**src/rtl/mem_bus_arbiter_if.sv**
```systemverilog
// rtl/mem_bus_arbiter_if.sv - requester, RAM and VGA signal bundle for mem_bus_arbiter
interface mem_bus_arbiter_if #(
    parameter int WORD_SIZE = 32
);
    logic                 req0;
    logic                 req1;
    logic [WORD_SIZE-1:0] addr0;
    logic [WORD_SIZE-1:0] addr1;
    logic [1:0]           wmode0;
    logic [1:0]           wmode1;
    logic [WORD_SIZE-1:0] wdata0;
    logic [WORD_SIZE-1:0] wdata1;
    logic                 ack0;
    logic                 ack1;
    logic [WORD_SIZE-1:0] rdata;
    logic                 err;
    logic [WORD_SIZE-1:0] ram_address;
    logic [1:0]           ram_write_mode;
    logic [WORD_SIZE-1:0] ram_wdata;
    logic [WORD_SIZE-1:0] ram_rdata;
    logic                 ram_done;
    logic                 ram_align_error;
    logic                 vga_write_en;
    logic [12:0]          vga_write_address;
    logic [WORD_SIZE-1:0] vga_input_data;

    // slave: the arbiter; master: requesters plus the RAM/VGA blocks around it
    modport slave (
        input  req0, req1, addr0, addr1, wmode0, wmode1, wdata0, wdata1,
        input  ram_rdata, ram_done, ram_align_error,
        output ack0, ack1, rdata, err,
        output ram_address, ram_write_mode, ram_wdata,
        output vga_write_en, vga_write_address, vga_input_data
    );

    modport master (
        output req0, req1, addr0, addr1, wmode0, wmode1, wdata0, wdata1,
        output ram_rdata, ram_done, ram_align_error,
        input  ack0, ack1, rdata, err,
        input  ram_address, ram_write_mode, ram_wdata,
        input  vga_write_en, vga_write_address, vga_input_data
    );
endinterface

```
**src/rtl/mem_bus_arbiter.sv**
```systemverilog
// rtl/mem_bus_arbiter.sv - two-port round-robin arbiter for RAM and VGA write port
// Optional write-done timeout enabled by defining ARB_TIMEOUT_EN.
module mem_bus_arbiter #(
    parameter int                   WORD_SIZE      = 32,
    parameter logic [WORD_SIZE-1:0] VGA_BASE       = 32'h00070000,
    parameter int                   RAM_RD_LATENCY = 2,
    parameter int                   TIMEOUT_CYCLES = 16
) (
    input logic              clk,
    input logic              rst,
    mem_bus_arbiter_if.slave bus
);
    typedef enum logic [2:0] {IDLE, ISSUE, RD_WAIT, WR_WAIT, VGA_WR, RESP} state_t;

    localparam logic [2:0] RD_CNT_INIT = 3'(RAM_RD_LATENCY - 1);

    state_t               state;
    state_t               state_next;
    logic                 last_grant;
    logic                 grant;
    logic                 grant_next;
    logic [WORD_SIZE-1:0] addr_q;
    logic [WORD_SIZE-1:0] wdata_q;
    logic [1:0]           wmode_q;
    logic [2:0]           rd_cnt;
    logic [WORD_SIZE-1:0] rdata_q;
    logic                 err_q;
    logic                 is_vga;
    logic                 is_write;
    logic                 wr_timeout;

    assign is_vga    = addr_q >= VGA_BASE;
    assign is_write  = wmode_q != 2'd0;
    assign bus.rdata = rdata_q;
    assign bus.err   = err_q;

`ifdef ARB_TIMEOUT_EN
    localparam int              TO_W    = $clog2(TIMEOUT_CYCLES + 1);
    localparam logic [TO_W-1:0] TO_LAST = TO_W'(TIMEOUT_CYCLES - 1);

    logic [TO_W-1:0] to_cnt;

    assign wr_timeout = (state == WR_WAIT) && (to_cnt == TO_LAST);

    always_ff @(posedge clk or negedge rst) begin
        if (!rst) begin
            to_cnt <= '0;
        end else if (state != WR_WAIT) begin
            to_cnt <= '0;
        end else if (!bus.ram_done && !wr_timeout) begin
            to_cnt <= to_cnt + 1'b1;
        end
    end
`else
    assign wr_timeout = 1'b0;
`endif

    always_comb begin
        state_next            = state;
        grant_next            = grant;
        bus.ack0              = 1'b0;
        bus.ack1              = 1'b0;
        bus.ram_address       = '0;
        bus.ram_write_mode    = 2'd0;
        bus.ram_wdata         = '0;
        bus.vga_write_en      = 1'b0;
        bus.vga_write_address = 13'd0;
        bus.vga_input_data    = '0;
        case (state)
            IDLE: begin
                if (bus.req0 || bus.req1) begin
                    // on a tie the port that did not win last time goes first
                    grant_next = (bus.req0 && bus.req1) ? ~last_grant : bus.req1;
                    state_next = ISSUE;
                end
            end
            ISSUE: begin
                if (is_vga) begin
                    state_next = is_write ? VGA_WR : RESP;
                end else begin
                    bus.ram_address    = addr_q;
                    bus.ram_write_mode = wmode_q;
                    bus.ram_wdata      = is_write ? wdata_q : '0;
                    state_next         = is_write ? WR_WAIT : RD_WAIT;
                end
            end
            RD_WAIT: begin
                bus.ram_address = addr_q;
                if (rd_cnt == 3'd0) state_next = RESP;
            end
            WR_WAIT: begin
                bus.ram_address = addr_q;
                bus.ram_wdata   = wdata_q;
                if (bus.ram_done || wr_timeout) begin
                    state_next = RESP;
                end else begin
                    bus.ram_write_mode = wmode_q;
                end
            end
            VGA_WR: begin
                bus.vga_write_en      = 1'b1;
                bus.vga_write_address = addr_q[12:0];
                bus.vga_input_data    = wdata_q;
                state_next            = RESP;
            end
            RESP: begin
                bus.ack0   = ~grant;
                bus.ack1   = grant;
                state_next = IDLE;
            end
            default: state_next = IDLE;
        endcase
    end

    always_ff @(posedge clk or negedge rst) begin
        if (!rst) begin
            state      <= IDLE;
            last_grant <= 1'b1;
            grant      <= 1'b0;
            addr_q     <= '0;
            wdata_q    <= '0;
            wmode_q    <= 2'd0;
            rd_cnt     <= 3'd0;
            rdata_q    <= '0;
            err_q      <= 1'b0;
        end else begin
            state <= state_next;
            case (state)
                IDLE: begin
                    if (state_next == ISSUE) begin
                        grant      <= grant_next;
                        last_grant <= grant_next;
                        addr_q     <= grant_next ? bus.addr1 : bus.addr0;
                        wmode_q    <= grant_next ? bus.wmode1 : bus.wmode0;
                        wdata_q    <= grant_next ? bus.wdata1 : bus.wdata0;
                        err_q      <= 1'b0;
                    end
                end
                ISSUE: begin
                    rd_cnt <= RD_CNT_INIT;
                    // reads have no VGA read path
                    if (is_vga && !is_write) begin
                        err_q   <= 1'b1;
                        rdata_q <= '0;
                    end
                end
                RD_WAIT: begin
                    if (rd_cnt == 3'd0) begin
                        rdata_q <= bus.ram_rdata;
                        err_q   <= bus.ram_align_error;
                    end else begin
                        rd_cnt <= rd_cnt - 3'd1;
                    end
                end
                WR_WAIT: begin
                    if (bus.ram_done) begin
                        err_q <= bus.ram_align_error;
                    end else if (wr_timeout) begin
                        err_q <= 1'b1;
                    end
                end
                default: ;
            endcase
        end
    end
endmodule

```
**src/flat_wrapper.sv**
```systemverilog
// flat-port wrapper written by rule: the top's interface ports become plain ports
module mem_bus_arbiter_flat 
#(
    parameter int                   WORD_SIZE      = 32,
    parameter logic [WORD_SIZE-1:0] VGA_BASE       = 32'h00070000,
    parameter int                   RAM_RD_LATENCY = 2,
    parameter int                   TIMEOUT_CYCLES = 16
)
  (clk, rst, bus_req0, bus_req1, bus_addr0, bus_addr1, bus_wmode0, bus_wmode1, bus_wdata0, bus_wdata1, bus_ram_rdata, bus_ram_done, bus_ram_align_error, bus_ack0, bus_ack1, bus_rdata, bus_err, bus_ram_address, bus_ram_write_mode, bus_ram_wdata, bus_vga_write_en, bus_vga_write_address, bus_vga_input_data);
  mem_bus_arbiter_if #(.WORD_SIZE(WORD_SIZE)) bus_i ();
  input logic clk;
  input logic rst;
  input wire logic [$bits(bus_i.req0)-1:0] bus_req0;
  input wire logic [$bits(bus_i.req1)-1:0] bus_req1;
  input wire logic [$bits(bus_i.addr0)-1:0] bus_addr0;
  input wire logic [$bits(bus_i.addr1)-1:0] bus_addr1;
  input wire logic [$bits(bus_i.wmode0)-1:0] bus_wmode0;
  input wire logic [$bits(bus_i.wmode1)-1:0] bus_wmode1;
  input wire logic [$bits(bus_i.wdata0)-1:0] bus_wdata0;
  input wire logic [$bits(bus_i.wdata1)-1:0] bus_wdata1;
  input wire logic [$bits(bus_i.ram_rdata)-1:0] bus_ram_rdata;
  input wire logic [$bits(bus_i.ram_done)-1:0] bus_ram_done;
  input wire logic [$bits(bus_i.ram_align_error)-1:0] bus_ram_align_error;
  output wire logic [$bits(bus_i.ack0)-1:0] bus_ack0;
  output wire logic [$bits(bus_i.ack1)-1:0] bus_ack1;
  output wire logic [$bits(bus_i.rdata)-1:0] bus_rdata;
  output wire logic [$bits(bus_i.err)-1:0] bus_err;
  output wire logic [$bits(bus_i.ram_address)-1:0] bus_ram_address;
  output wire logic [$bits(bus_i.ram_write_mode)-1:0] bus_ram_write_mode;
  output wire logic [$bits(bus_i.ram_wdata)-1:0] bus_ram_wdata;
  output wire logic [$bits(bus_i.vga_write_en)-1:0] bus_vga_write_en;
  output wire logic [$bits(bus_i.vga_write_address)-1:0] bus_vga_write_address;
  output wire logic [$bits(bus_i.vga_input_data)-1:0] bus_vga_input_data;
  assign bus_i.req0 = bus_req0;
  assign bus_i.req1 = bus_req1;
  assign bus_i.addr0 = bus_addr0;
  assign bus_i.addr1 = bus_addr1;
  assign bus_i.wmode0 = bus_wmode0;
  assign bus_i.wmode1 = bus_wmode1;
  assign bus_i.wdata0 = bus_wdata0;
  assign bus_i.wdata1 = bus_wdata1;
  assign bus_i.ram_rdata = bus_ram_rdata;
  assign bus_i.ram_done = bus_ram_done;
  assign bus_i.ram_align_error = bus_ram_align_error;
  assign bus_ack0 = bus_i.ack0;
  assign bus_ack1 = bus_i.ack1;
  assign bus_rdata = bus_i.rdata;
  assign bus_err = bus_i.err;
  assign bus_ram_address = bus_i.ram_address;
  assign bus_ram_write_mode = bus_i.ram_write_mode;
  assign bus_ram_wdata = bus_i.ram_wdata;
  assign bus_vga_write_en = bus_i.vga_write_en;
  assign bus_vga_write_address = bus_i.vga_write_address;
  assign bus_vga_input_data = bus_i.vga_input_data;
  mem_bus_arbiter #(.WORD_SIZE(WORD_SIZE), .VGA_BASE(VGA_BASE), .RAM_RD_LATENCY(RAM_RD_LATENCY), .TIMEOUT_CYCLES(TIMEOUT_CYCLES)) u_core (.clk(clk), .rst(rst), .bus(bus_i));
endmodule
```
**config.mk**
```make
export PLATFORM = ihp-sg13g2
export DESIGN_NAME = mem_bus_arbiter_flat
export DESIGN_NICKNAME = d
export VERILOG_FILES = /design/src/rtl/mem_bus_arbiter_if.sv /design/src/rtl/mem_bus_arbiter.sv /design/src/flat_wrapper.sv
export SDC_FILE = /design/constraint.sdc
export NUM_CORES = 1
export LEC_CHECK = 0
export CELL_PAD_IN_SITES_DETAIL_PLACEMENT = 1
export CELL_PAD_IN_SITES_GLOBAL_PLACEMENT = 1
export CORE_ASPECT_RATIO = 0.9
export CORE_MARGIN = 25
export CORE_UTILIZATION = 39
export DETAILED_ROUTE_END_ITERATION = 8
export DONT_BUFFER_PORTS = 1
export PLACE_DENSITY = 0.73
export SYNTH_ARGS = -nofsm -noshare
export SYNTH_HDL_FRONTEND = slang
export SYNTH_SLANG_ARGS = --single-unit
```
**constraint.sdc**
```tcl
create_clock -name clk -period 1.4 [get_ports clk]
set_input_delay 0.28 -clock clk [delete_from_list [all_inputs] [get_ports clk]]
set_output_delay 0.28 -clock clk [all_outputs]
set_load 0.1 [all_outputs]
```
After elaboration in Yosys (flattened, before gate mapping)
Index checks and enable logic that the tools add are counted.
- add/subtract/negate cells: 1
- magnitude comparators: 1
- equal/unequal tests: 11
- mux-type cells: 36
- bitwise operators: 2
- reduce and logical (&&, ||, !) cells: 14
- operators by type and width (operator ; count):
    $mux 32 ; 8
    $pmux 32 s2 ; 3
    $ge 32x19->1 const B ; 1
    $mux 3 ; 5
    $pmux 3 s5 ; 1
    $mux 13 ; 1
    $mux 1 ; 12
    $eq 3x1->1 const B ; 2
    $eq 3x2->1 const B ; 2
    $eq 3x3->1 const B ; 2
    $logic_not 3->1 ; 2
    $mux 2 ; 3
    $ne 2x1->1 const B ; 3
    $pmux 3 s2 ; 1
    $reduce_and 5->1 ; 1
    $ne 2x2->1 const B ; 2
    $pmux 1 s4 ; 1
    $pmux 2 s2 ; 1
    $reduce_and 2->1 ; 2
    $reduce_bool 2->1 ; 2
    $reduce_bool 4->1 ; 1
    $reduce_and 3->1 ; 1
    $sub 3x1->3 const B ; 1
    $logic_and 1x1->1 ; 2
    4 further kinds ; 5
- register bits: 107
- output and inout bits: 147

Logic depth before layout (Yosys ltp)
Gate-level depths: netlist of the first run.
- word-level depth: 7
- mapped depth: 9
- mapped depth without buffers: 5

Least setup slack after synthesis of the first run
OpenSTA, ideal clock, no wires.
- kind: flip-flop to output port
- start point: register u_core.state[0]
- end point: output bus_ram_wdata[0]
- data arrival time: 1.456 ns
- data required time: 1.120 ns
- path slack: -0.336 ns
- stages on the path, launching flop included: 7
- path buffers: 1
- path through: dfrbpq_1 > buf_16 > nor2b_2 > nand2b_2 > nor3_2 > a21oi_2 > nor2b_1
- cells in the longest elaborated chain, start to end: 2
- elaborated cells between the ends (all ways): 3
- RTL lines (item ; line ; source):
    start: declaration ; mem_bus_arbiter.sv:17 ; state_t state;
    start signal: assignment ; mem_bus_arbiter.sv:127 ; state <= state_next;
    $eq 3x2->1 or $eq 3x1->1 (tied branches) ; mem_bus_arbiter.sv:69 ; case (state)
    $pmux 32 s2 * ; mem_bus_arbiter.sv:69 ;
    end: declaration ; flat_wrapper.sv:30 ; output wire logic [$bits(bus_i.ram_wdata)-1:0] bus_ram_wdata;
Every way passes the cells marked *; elsewhere a longest branch is shown, timed or not.

Final worst setup path of the first run
- start point: register u_core.addr_q[28]
- end point: output bus_ram_wdata[6]
- cells in the longest elaborated chain, start to end: 3
- RTL lines (item ; line ; source):
    start: declaration ; mem_bus_arbiter.sv:22 ; logic [WORD_SIZE-1:0] addr_q;
    start signal: assignment ; mem_bus_arbiter.sv:133 ; addr_q <= grant_next ? bus.addr1 : bus.addr0;
    $ge 32x19->1 ; mem_bus_arbiter.sv:32 ; assign is_vga = addr_q >= VGA_BASE;
    $mux 32 ; mem_bus_arbiter.sv:78 ; if (is_vga) begin
    $pmux 32 s2 ; mem_bus_arbiter.sv:69 ;
Every way passes these cells.

==> results of run 1 <==
[state kept, by name, summed over array words and instances (netlist names)]
register	cells
u_core.addr_q	32
u_core.bus.err	1
u_core.bus.rdata	32
u_core.grant	1
u_core.last_grant	1
u_core.rd_cnt	3
u_core.state	3
u_core.wdata_q	32
u_core.wmode_q	2
[area by class of cell]
class	count	area [um2]
Fill cell	1383	8640
Timing Repair Buffer	242	5740
Sequential cell	107	5250
Multi-Input combinational cell	436	4310
Clock buffer	27	822
Inverter	8	56.2
Clock inverter	5	27.2
[critical path, stage by stage (launching register included)]
cell      delay, ps
dfrbpq_2        190
nor4_2          160
nand3_1         160
nor3_2          190
a21oi_2         130
buf_8           120
buf_16           90
nor2b_2          80
buf_8           130
[power breakdown]
group	switching [mW]	internal, mW
combinational	3.84	3.66
clock	0.954	1.80
sequential	0.607	5.61
total	5.40	11.1
[cells by family after synthesis]
kind of cell,after synthesis
multiplexers,1
AO/OA/AOI/OAI,116
flip-flops,107
buffers and inverters,54
AND/OR/NAND/NOR,317
XOR/XNOR,2
[repair_timing]
action                     CTS  global route
resized for setup           61            53
setup buffers               55            20
pin swaps                   14            11
setup endpoints to repair  145           176
[how the worst max path moves through the flow]
stage                                        startpoint                     to  slack (ps)  depth (start not counted)
after floorplan               u_core.state[0]$_DFF_PN0_  bus_ram_write_mode[0]        -200                          6
after global placement    u_core.addr_q[28]$_DFFE_PN0P_     bus_ram_address[8]        -190                          7
after detailed placement  u_core.addr_q[28]$_DFFE_PN0P_    bus_ram_address[13]        -240                          7
after CTS                 u_core.addr_q[22]$_DFFE_PN0P_    bus_ram_address[13]        -440                          7
after global routing      u_core.addr_q[28]$_DFFE_PN0P_    bus_ram_address[17]        -560                          7
final                     u_core.addr_q[28]$_DFFE_PN0P_       bus_ram_wdata[6]        -440                          8
[metal layers]
metal	wire length [um]	up-vias	track usage [%]
Metal1	-	2525	-
Metal2	20700	2764	28.1
Metal3	16500	164	16.8
Metal4	1450	2	0.782
Metal5	16	-	0
[per-stage QoR]
stage	total power [mW]	setup slack, ps
final	16.5	-441
after global placement	12.2	-186
after global routing	17.0	-564
after CTS	15.9	-444
after detailed placement	12.5	-242
after floorplan	9.96	-202
[layout by cell type (no fill, tap or decap), drive strengths merged]
master and instances:
dfrbpq 107, inv 13, buf 269, nand3b 2, and3 2, nor4 3
a22oi 67, o21ai 7, xor2 2, mux2 1, or2 2, nor3 8
nor2b 37, and2 111, nand3 2, a21o 33, nand2 135, a21oi 8
nand2b 5, nor2 10, a221oi 1
==> impl_metrics.toml, run 1 <==
[status]
outcome = "finished, violations left"
violations = "max-fanout violations, negative setup slack"

[placed_design]
io_buffers = 0
place_area_mm2 = 0.0141
gp_congestion = 0.630
hpwl_um = 28900
dp.cells = 754

[route]
dr_total_vias = 5455
vias_per_cell = 6.61
antenna_left = 0
post_drt_wl_per_cell_um = 46.9
dr.first_iter.drc_count = 443
drc = 0
first_pass_iters = 5
routed_wl_um = 38700

[setup_path]
regToRegSetupSlack_ps = 0
crit_type = "flop to output pin"
worstPathRequired_ps = 1120
worstReg2RegEnd = "u_core.bus.rdata[9]$_DFFE_PN0P_"
ff2ff_path_depth = 8
rr_startpoint = "u_core.addr_q[28]$_DFFE_PN0P_"
worst-endpoint-arrival_ps = 1560
endpoint_kind = "output pin"
cp_max_fo = 8
crit_path_start_kind = "flop"

[synthesis]
synth-seq-cells = 107
syn_inst = 597
synth_comb_area_leader = "simple AND/OR/NAND/NOR gates"
yosysWarnings = 1
synth_top_area_share_pct = 52.1
synth_xor_area_share_pct = 0.288
postSynthAreaPerCell_um2 = 16.9
synth_seq_area_share_pct = 52.1
synthTopCellsByArea = "dfrbpq_1, and2_1, nand2_1"
yosys.area_share.simple_pct = 27.5
ys_types = 31
yosysMostFrequentCell = "nand2_1"
syn-num-nets = 767
synth.largest_area_cell = "dfrbpq_1"
synthMuxAreaShare_pct = 0.180
synth_commonest_cells = "nand2_1, and2_1, dfrbpq_1"
synth_compound_area_share_pct = 12.9
synthFlopType = "dfrbpq_1"
synth_area_mm2 = 0.0101

[global_routing]
grt_max_degree = 108
overflow = 0
grt.total_usage_pct = 11.1
antenna_found_initial = 0
grt_pass1_wl_um = 53200
grt_pass1_vias = 5809

[cells_and_area]
stdcell_count = 825
nNetsFinal = 982
n_antenna_cell = 0
layout-drive-gt1-share_pct = 38.4
area_growth_pct = 60.9
post-route-util_pct = 65.2
stdcell_area_mm2 = 0.0162

[floorplan]
die_h_um = 202
io_pins = 317
die_w_um = 219
dieArea_mm2 = 0.0444
num_rows = 39
core_area_mm2 = 0.0248
start_util_pct = 40.5
taps = 0

[sta]
slew_headroom_pct = 81.1
finalCritPeriodShare_pct = 132
max_freq_ghz = 0.543
setup_slack_ps = -441
final.min_clock_period_ps = 1840
whs_ps = 75.9
setup_tns_ps = -31330
tightestPinTransition_ps = 474
setup_violations = 108
drv_slew = 0
drv_fanout = 1
finalHoldViolCount = 0
finalClockSkew_ps = 5.15
rsz0062_at_grt = "yes"

[pwr]
power_leakage_nw = 683
p_per_area_mw_per_mm2 = 1020
peakVddDrop_v = 0.0257

[worst_hold_path]
hold_path_class = "input pin to flop"
min_path_cells = 2
hold_end = "u_core.addr_q[21]$_DFFE_PN0P_"
hold_start = "bus_addr0[21]"

[clock_tree]
root_buffer = "buf_8"
cts_sinks = 107
htree_levels = 4
path_clk_slew_ps = 30
clock_path_buffers = 2
cts-hold-fix-buffers = 0
cts_buffers = 17
cts_tree = "done"
clock_latency_ps = 300

[flow_run]
cap_violations = 0
Power figures use the tool's default switching activity.
==> run 2, diff against run 1 <==
SKIP_CTS_REPAIR_TIMING = 1   (was unset)
==> run 2 against run 1 <==
Net effect:
- the run still ends with max-fanout violations, negative setup slack unresolved
- first-iteration DRC count is 23% lower
- sequential power barely moved
- combinational power decreased by 6.9%
- maximum frequency up 2.9%
- non-clock buffer count is 16 lower
- design area decreased by 3.0%
- sequential share of layout area rose by 1.0 points
- die area stayed put
- critical path depth shrank 1
- flip-flop and latch count did not move
- largest power group unchanged
==> impl_metrics.toml, run 2 (same netlist as run 1, synthesis figures left out) <==
[setup_path]
crit_type = "flop to output pin"
regToRegSetupSlack_ps = 20
rr_startpoint = "u_core.addr_q[22]$_DFFE_PN0P_"
worst-endpoint-arrival_ps = 1510
worstReg2RegEnd = "u_core.bus.rdata[17]$_DFFE_PN0P_"
endpoint_kind = "output pin"
cp_max_fo = 5
ff2ff_path_depth = 8
worstPathRequired_ps = 1120
crit_path_start_kind = "flop"

[sta]
whs_ps = 75.4
finalCritPeriodShare_pct = 128
final.min_clock_period_ps = 1790
tightestPinTransition_ps = 469
finalClockSkew_ps = 12.3
max_freq_ghz = 0.559
setup_tns_ps = -25200
setup_slack_ps = -390
drv_fanout = 1
slew_headroom_pct = 81.3
drv_slew = 0
rsz0062_at_grt = "yes"
finalHoldViolCount = 0
setup_violations = 99

[worst_hold_path]
min_path_cells = 2
hold_path_class = "input pin to flop"
hold_start = "bus_addr0[29]"
hold_end = "u_core.addr_q[29]$_DFFE_PN0P_"

[cells_and_area]
n_antenna_cell = 0
stdcell_count = 809
post-route-util_pct = 63.3
layout-drive-gt1-share_pct = 35.7
area_growth_pct = 56.1
final_cell_mix = "nand2_1, dfrbpq_1, buf_8, buf_16, buf_1"
nNetsFinal = 966
fillerInstances = 1433
layout_commonest_cell = "nand2_1"

[global_routing]
antenna_found_initial = 0
grt_max_degree = 108
overflow = 0
grt_pass1_vias = 5435
grt_pass1_wl_um = 48300
grt.total_usage_pct = 10.1

[clock_tree]
cts_tree = "done"
htree_levels = 4
clock_latency_ps = 310
path_clk_slew_ps = 30
cts_buffers = 17
clock_path_buffers = 2
cts_sinks = 107
root_buffer = "buf_8"

[pwr]
power_leakage_nw = 697
power_frac_clock_pct = 17.3
peakVddDrop_v = 0.0236
p_seq_share_pct = 38.8
swShare_pct = 32.6
intPower_mw = 10.7
p_switching_mw = 5.19
p_per_area_mw_per_mm2 = 1010
pwr-share-comb_pct = 43.8

[status]
outcome = "finished, violations left"
violations = "max-fanout violations, negative setup slack"

[placed_design]
hpwl_um = 28900
place_ws_ps = -242
io_buffers = 0
dp.cells = 754
gp_congestion = 0.630

[route]
drc = 0
vias_per_cell = 6.58
dr.first_iter.drc_count = 342
dr_total_vias = 5327
routed_wl_um = 36600
first_pass_iters = 4
antenna_left = 0
post_drt_wl_per_cell_um = 45.2

[flow_run]
cap_violations = 0

[floorplan]
dieArea_mm2 = 0.0444
die_h_um = 202
die_w_um = 219
num_rows = 39
start_util_pct = 40.5
core_area_mm2 = 0.0248
taps = 0
io_pins = 317
[run 2: routing by layer]
metal	wire, um	track usage (%)	up-vias
Metal4	1350	0.362	2
Metal3	16000	16.1	159
Metal5	14	0	-
Metal2	19200	24.7	2679
Metal1	-	-	2487
[run 2: power by group through the flow]
| stage | registers (mW) | logic [mW] | clock network [mW] |
|---|---|---|---|
| after global placement | 6.12 | 6.10 | 0 |
| final | 6.19 | 6.98 | 2.76 |
| after CTS | 6.14 | 6.35 | 2.79 |
| after global routing | 6.27 | 7.33 | 2.91 |
| after detailed placement | 6.18 | 6.32 | 0 |
| after floorplan | 5.99 | 3.97 | 0 |
[run 2: per-stage QoR]
stage               power [mW]  cell area [um2]
floorplan                 9.96            10200
global placement          12.2            14100
CTS                       15.3            15000
finish                    15.9            15700
detailed placement        12.5            14100
global route              16.5            15700
[run 2: worst max-delay path by stage]
stage | slack [ps] | endpoint | cells after the start | startpoint
2_1_floorplan | -200 | bus_ram_write_mode[0] | 6 | u_core.state[0]$_DFF_PN0_
6_report | -390 | bus_ram_address[16] | 7 | u_core.addr_q[22]$_DFFE_PN0P_
3_5_place_dp | -240 | bus_ram_address[13] | 7 | u_core.addr_q[28]$_DFFE_PN0P_
3_3_place_gp | -190 | bus_ram_address[8] | 7 | u_core.addr_q[28]$_DFFE_PN0P_
5_1_grt | -560 | bus_ram_address[17] | 7 | u_core.addr_q[22]$_DFFE_PN0P_
4_1_cts | -580 | bus_ram_address[13] | 7 | u_core.addr_q[28]$_DFFE_PN0P_
[run 2: cell type report]
class | count | area (um2) | share of cell area [%]
multi-input combinational | 436 | 4280 | 27.2
clock buffer | 27 | 822 | 5.23
timing repair buffer | 226 | 5290 | 33.6
inverter | 8 | 49.0 | 0.312
sequential | 107 | 5250 | 33.4
clock inverter | 5 | 27.2 | 0.173
[run 2: critical path, cell delays in order, from the launching register on]
cell and delay (ps):
dfrbpq_2 180, nor4_2 170, nand3_1 150, nor3_2 150
or2_2 200, buf_1 110, and2_2 140, buf_16 100
==> run 3, diff against run 2 <==
CELL_PAD_IN_SITES_DETAIL_PLACEMENT = 2   (was 1)
CELL_PAD_IN_SITES_GLOBAL_PLACEMENT = 2   (was 1)
CORE_UTILIZATION = 37   (was 39)
PLACE_DENSITY = 0.84   (was 0.73)
==> run 3 against run 2 <==
Net effect:
- the flow still finishes with violations (max-fanout violations, negative setup slack)
- maximum frequency is 7.1% lower
- clock power is 3% lower
- critical path depth is 1 higher
- worst hold slack better by 1.6 ps
- core utilization is 3.1 points lower
- sequential power is 2% higher
- clock skew is 7.5 ps lower
- total power is 5.2% higher
- largest cell class unchanged
==> impl_metrics.toml, run 3 (same netlist as run 1, synthesis figures left out) <==
[setup_path]
crit_path_start_kind = "flop"
cpPeakStageDelay_ps = 200
crit_chain = "nor4_2, nand3_1, nor3_2, a21oi_2, buf_8, buf_16, nor2b_2, buf_8"
crit_start = "u_core.addr_q[20]$_DFFE_PN0P_"
worst-endpoint-arrival_ps = 1650
crit_type = "flop to output pin"
critPathTopFamily = "simple AND/OR/NAND/NOR gates"
cp_max_fo = 5
path_common_cell = "buf_8"
cp_num_buf_inv = 3
rr_startpoint = "u_core.addr_q[20]$_DFFE_PN0P_"
worstPathRequired_ps = 1120
critical_path.slowest_cell = "dfrbpq_1"
endpoint_kind = "output pin"

[route]
first_pass_iters = 4
routed_wl_um = 44900
drc = 0
route.metal4.wl_um = 2050
wl_metal2_um = 25200
antenna_left = 0
vias_per_cell = 7.03
post_drt_wl_per_cell_um = 54.2
dr_total_vias = 5811
wl_metal3_um = 17600
dr.first_iter.drc_count = 442

[cells_and_area]
area_growth_pct = 60.5
nNetsFinal = 994
post-route-util_pct = 60.2
layout-drive-gt1-share_pct = 38.5
layout_commonest_cell = "nand2_1"
final_cell_mix = "nand2_1, dfrbpq_1, buf_8, buf_16, buf_1"
fillerInstances = 1419
n_antenna_cell = 0

[sta]
finalCritPeriodShare_pct = 138
slew_headroom_pct = 80.7
rsz0062_at_grt = "yes"
max_freq_ghz = 0.519
finalHoldViolCount = 0
tightestPinTransition_ps = 484
final.min_clock_period_ps = 1930
setup_violations = 146
setup_slack_ps = -527
drv_fanout = 1
drv_slew = 0
finalClockSkew_ps = 4.79

[clock_tree]
cts_tree = "done"
htree_levels = 4
cts_sinks = 107
clock_path_buffers = 2
clock_latency_ps = 300
cts_buffers = 17
root_buffer = "buf_8"
path_clk_slew_ps = 30

[pwr]
pwr-share-comb_pct = 46.4
p_switching_mw = 5.75
swShare_pct = 34.3
p_seq_share_pct = 37.6
power_frac_clock_pct = 16.1
p_per_area_mw_per_mm2 = 1040
power_leakage_nw = 881
peakVddDrop_v = 0.0225
intPower_mw = 11.0

[status]
outcome = "finished, violations left"
violations = "max-fanout violations, negative setup slack"

[floorplan]
taps = 0
dieArea_mm2 = 0.0462
die_h_um = 206
core_area_mm2 = 0.0269
start_util_pct = 37.5
num_rows = 41
io_pins = 317
die_w_um = 224

[flow_run]
cap_violations = 0

[placed_design]
io_buffers = 0
place_ws_ps = -148
gp_congestion = 0.601
hpwl_um = 31400

[global_routing]
overflow = 0
grt_pass1_wl_um = 54000
grt.total_usage_pct = 10.9
grt_max_degree = 108
grt_pass1_vias = 5754
antenna_found_initial = 0

[worst_hold_path]
hold_start = "bus_addr0[8]"
hold_path_class = "input pin to flop"
run 3: cell types whose count changed in the layout (fill, tap and decap cells not counted), moves of 2 or more:
cell / previous run / this run
and2_2: 54 / 61
buf_2: 17 / 30
buf_16: 74 / 82
buf_4: 5 / 3
and2_1: 57 / 50
buf_8: 85 / 83
run 3: area by class of cell:
cell class | instances | area [um2] | share of cell area, %
repair buffers | 254 | 5770 | 35.7
clock inverters | 5 | 27.2 | 0.168
flip-flops and latches | 107 | 5250 | 32.5
clock buffers | 17 | 749 | 4.64
inverters | 8 | 49.0 | 0.303
multi-input cells | 436 | 4310 | 26.7
run 3: layer usage:
| layer | share of wire (%) | global-route usage [%] | vias to the layer above |
|---|---|---|---|
| Metal3 | 39 | 16.0 | 195 |
| Metal5 | 0 | 0 | - |
| Metal1 | - | - | 2526 |
| Metal4 | 4.6 | 0.487 | 0 |
| Metal2 | 56 | 28.6 | 3090 |
run 3: power groups by stage:
stage / Clock (mW) / Sequential (mW) / Combinational, mW
finish: 2.69 / 6.29 / 7.77
global route: 2.82 / 6.37 / 8.09
detailed placement: 0 / 6.21 / 6.43
global placement: 0 / 6.13 / 6.08
floorplan: 0 / 5.99 / 3.97
CTS: 2.69 / 6.20 / 6.49
run 3: final timing paths:
path,cells after the start,endpoint,slack (ps)
worst max-delay path,8,bus_ram_wdata[11],-530
worst min-delay path,2,u_core.addr_q[8]$_DFFE_PN0P_,80
worst max register to register,11,u_core.bus.rdata[10]$_DFFE_PN0P_,-200
worst min register to register,2,u_core.last_grant$_DFFE_PN1P_,330
max in group asynchronous,0,u_core.bus.rdata[17]$_DFFE_PN0P_,1230
min in group asynchronous,0,u_core.addr_q[1]$_DFFE_PN0P_,90
run 3: per-stage QoR:
step	total power [mW]	hold WS [ps]	area [um2]	std cells	TNS, ps
floorplan	9.96	266	10200	597	-3780
global placement	12.2	282	14100	761	-2140
detailed placement	12.6	292	14200	762	-7190
CTS	15.4	53.9	14900	784	-38700
global route	17.3	52.1	16200	827	-55700
finish	16.8	77.0	16200	827	-40830
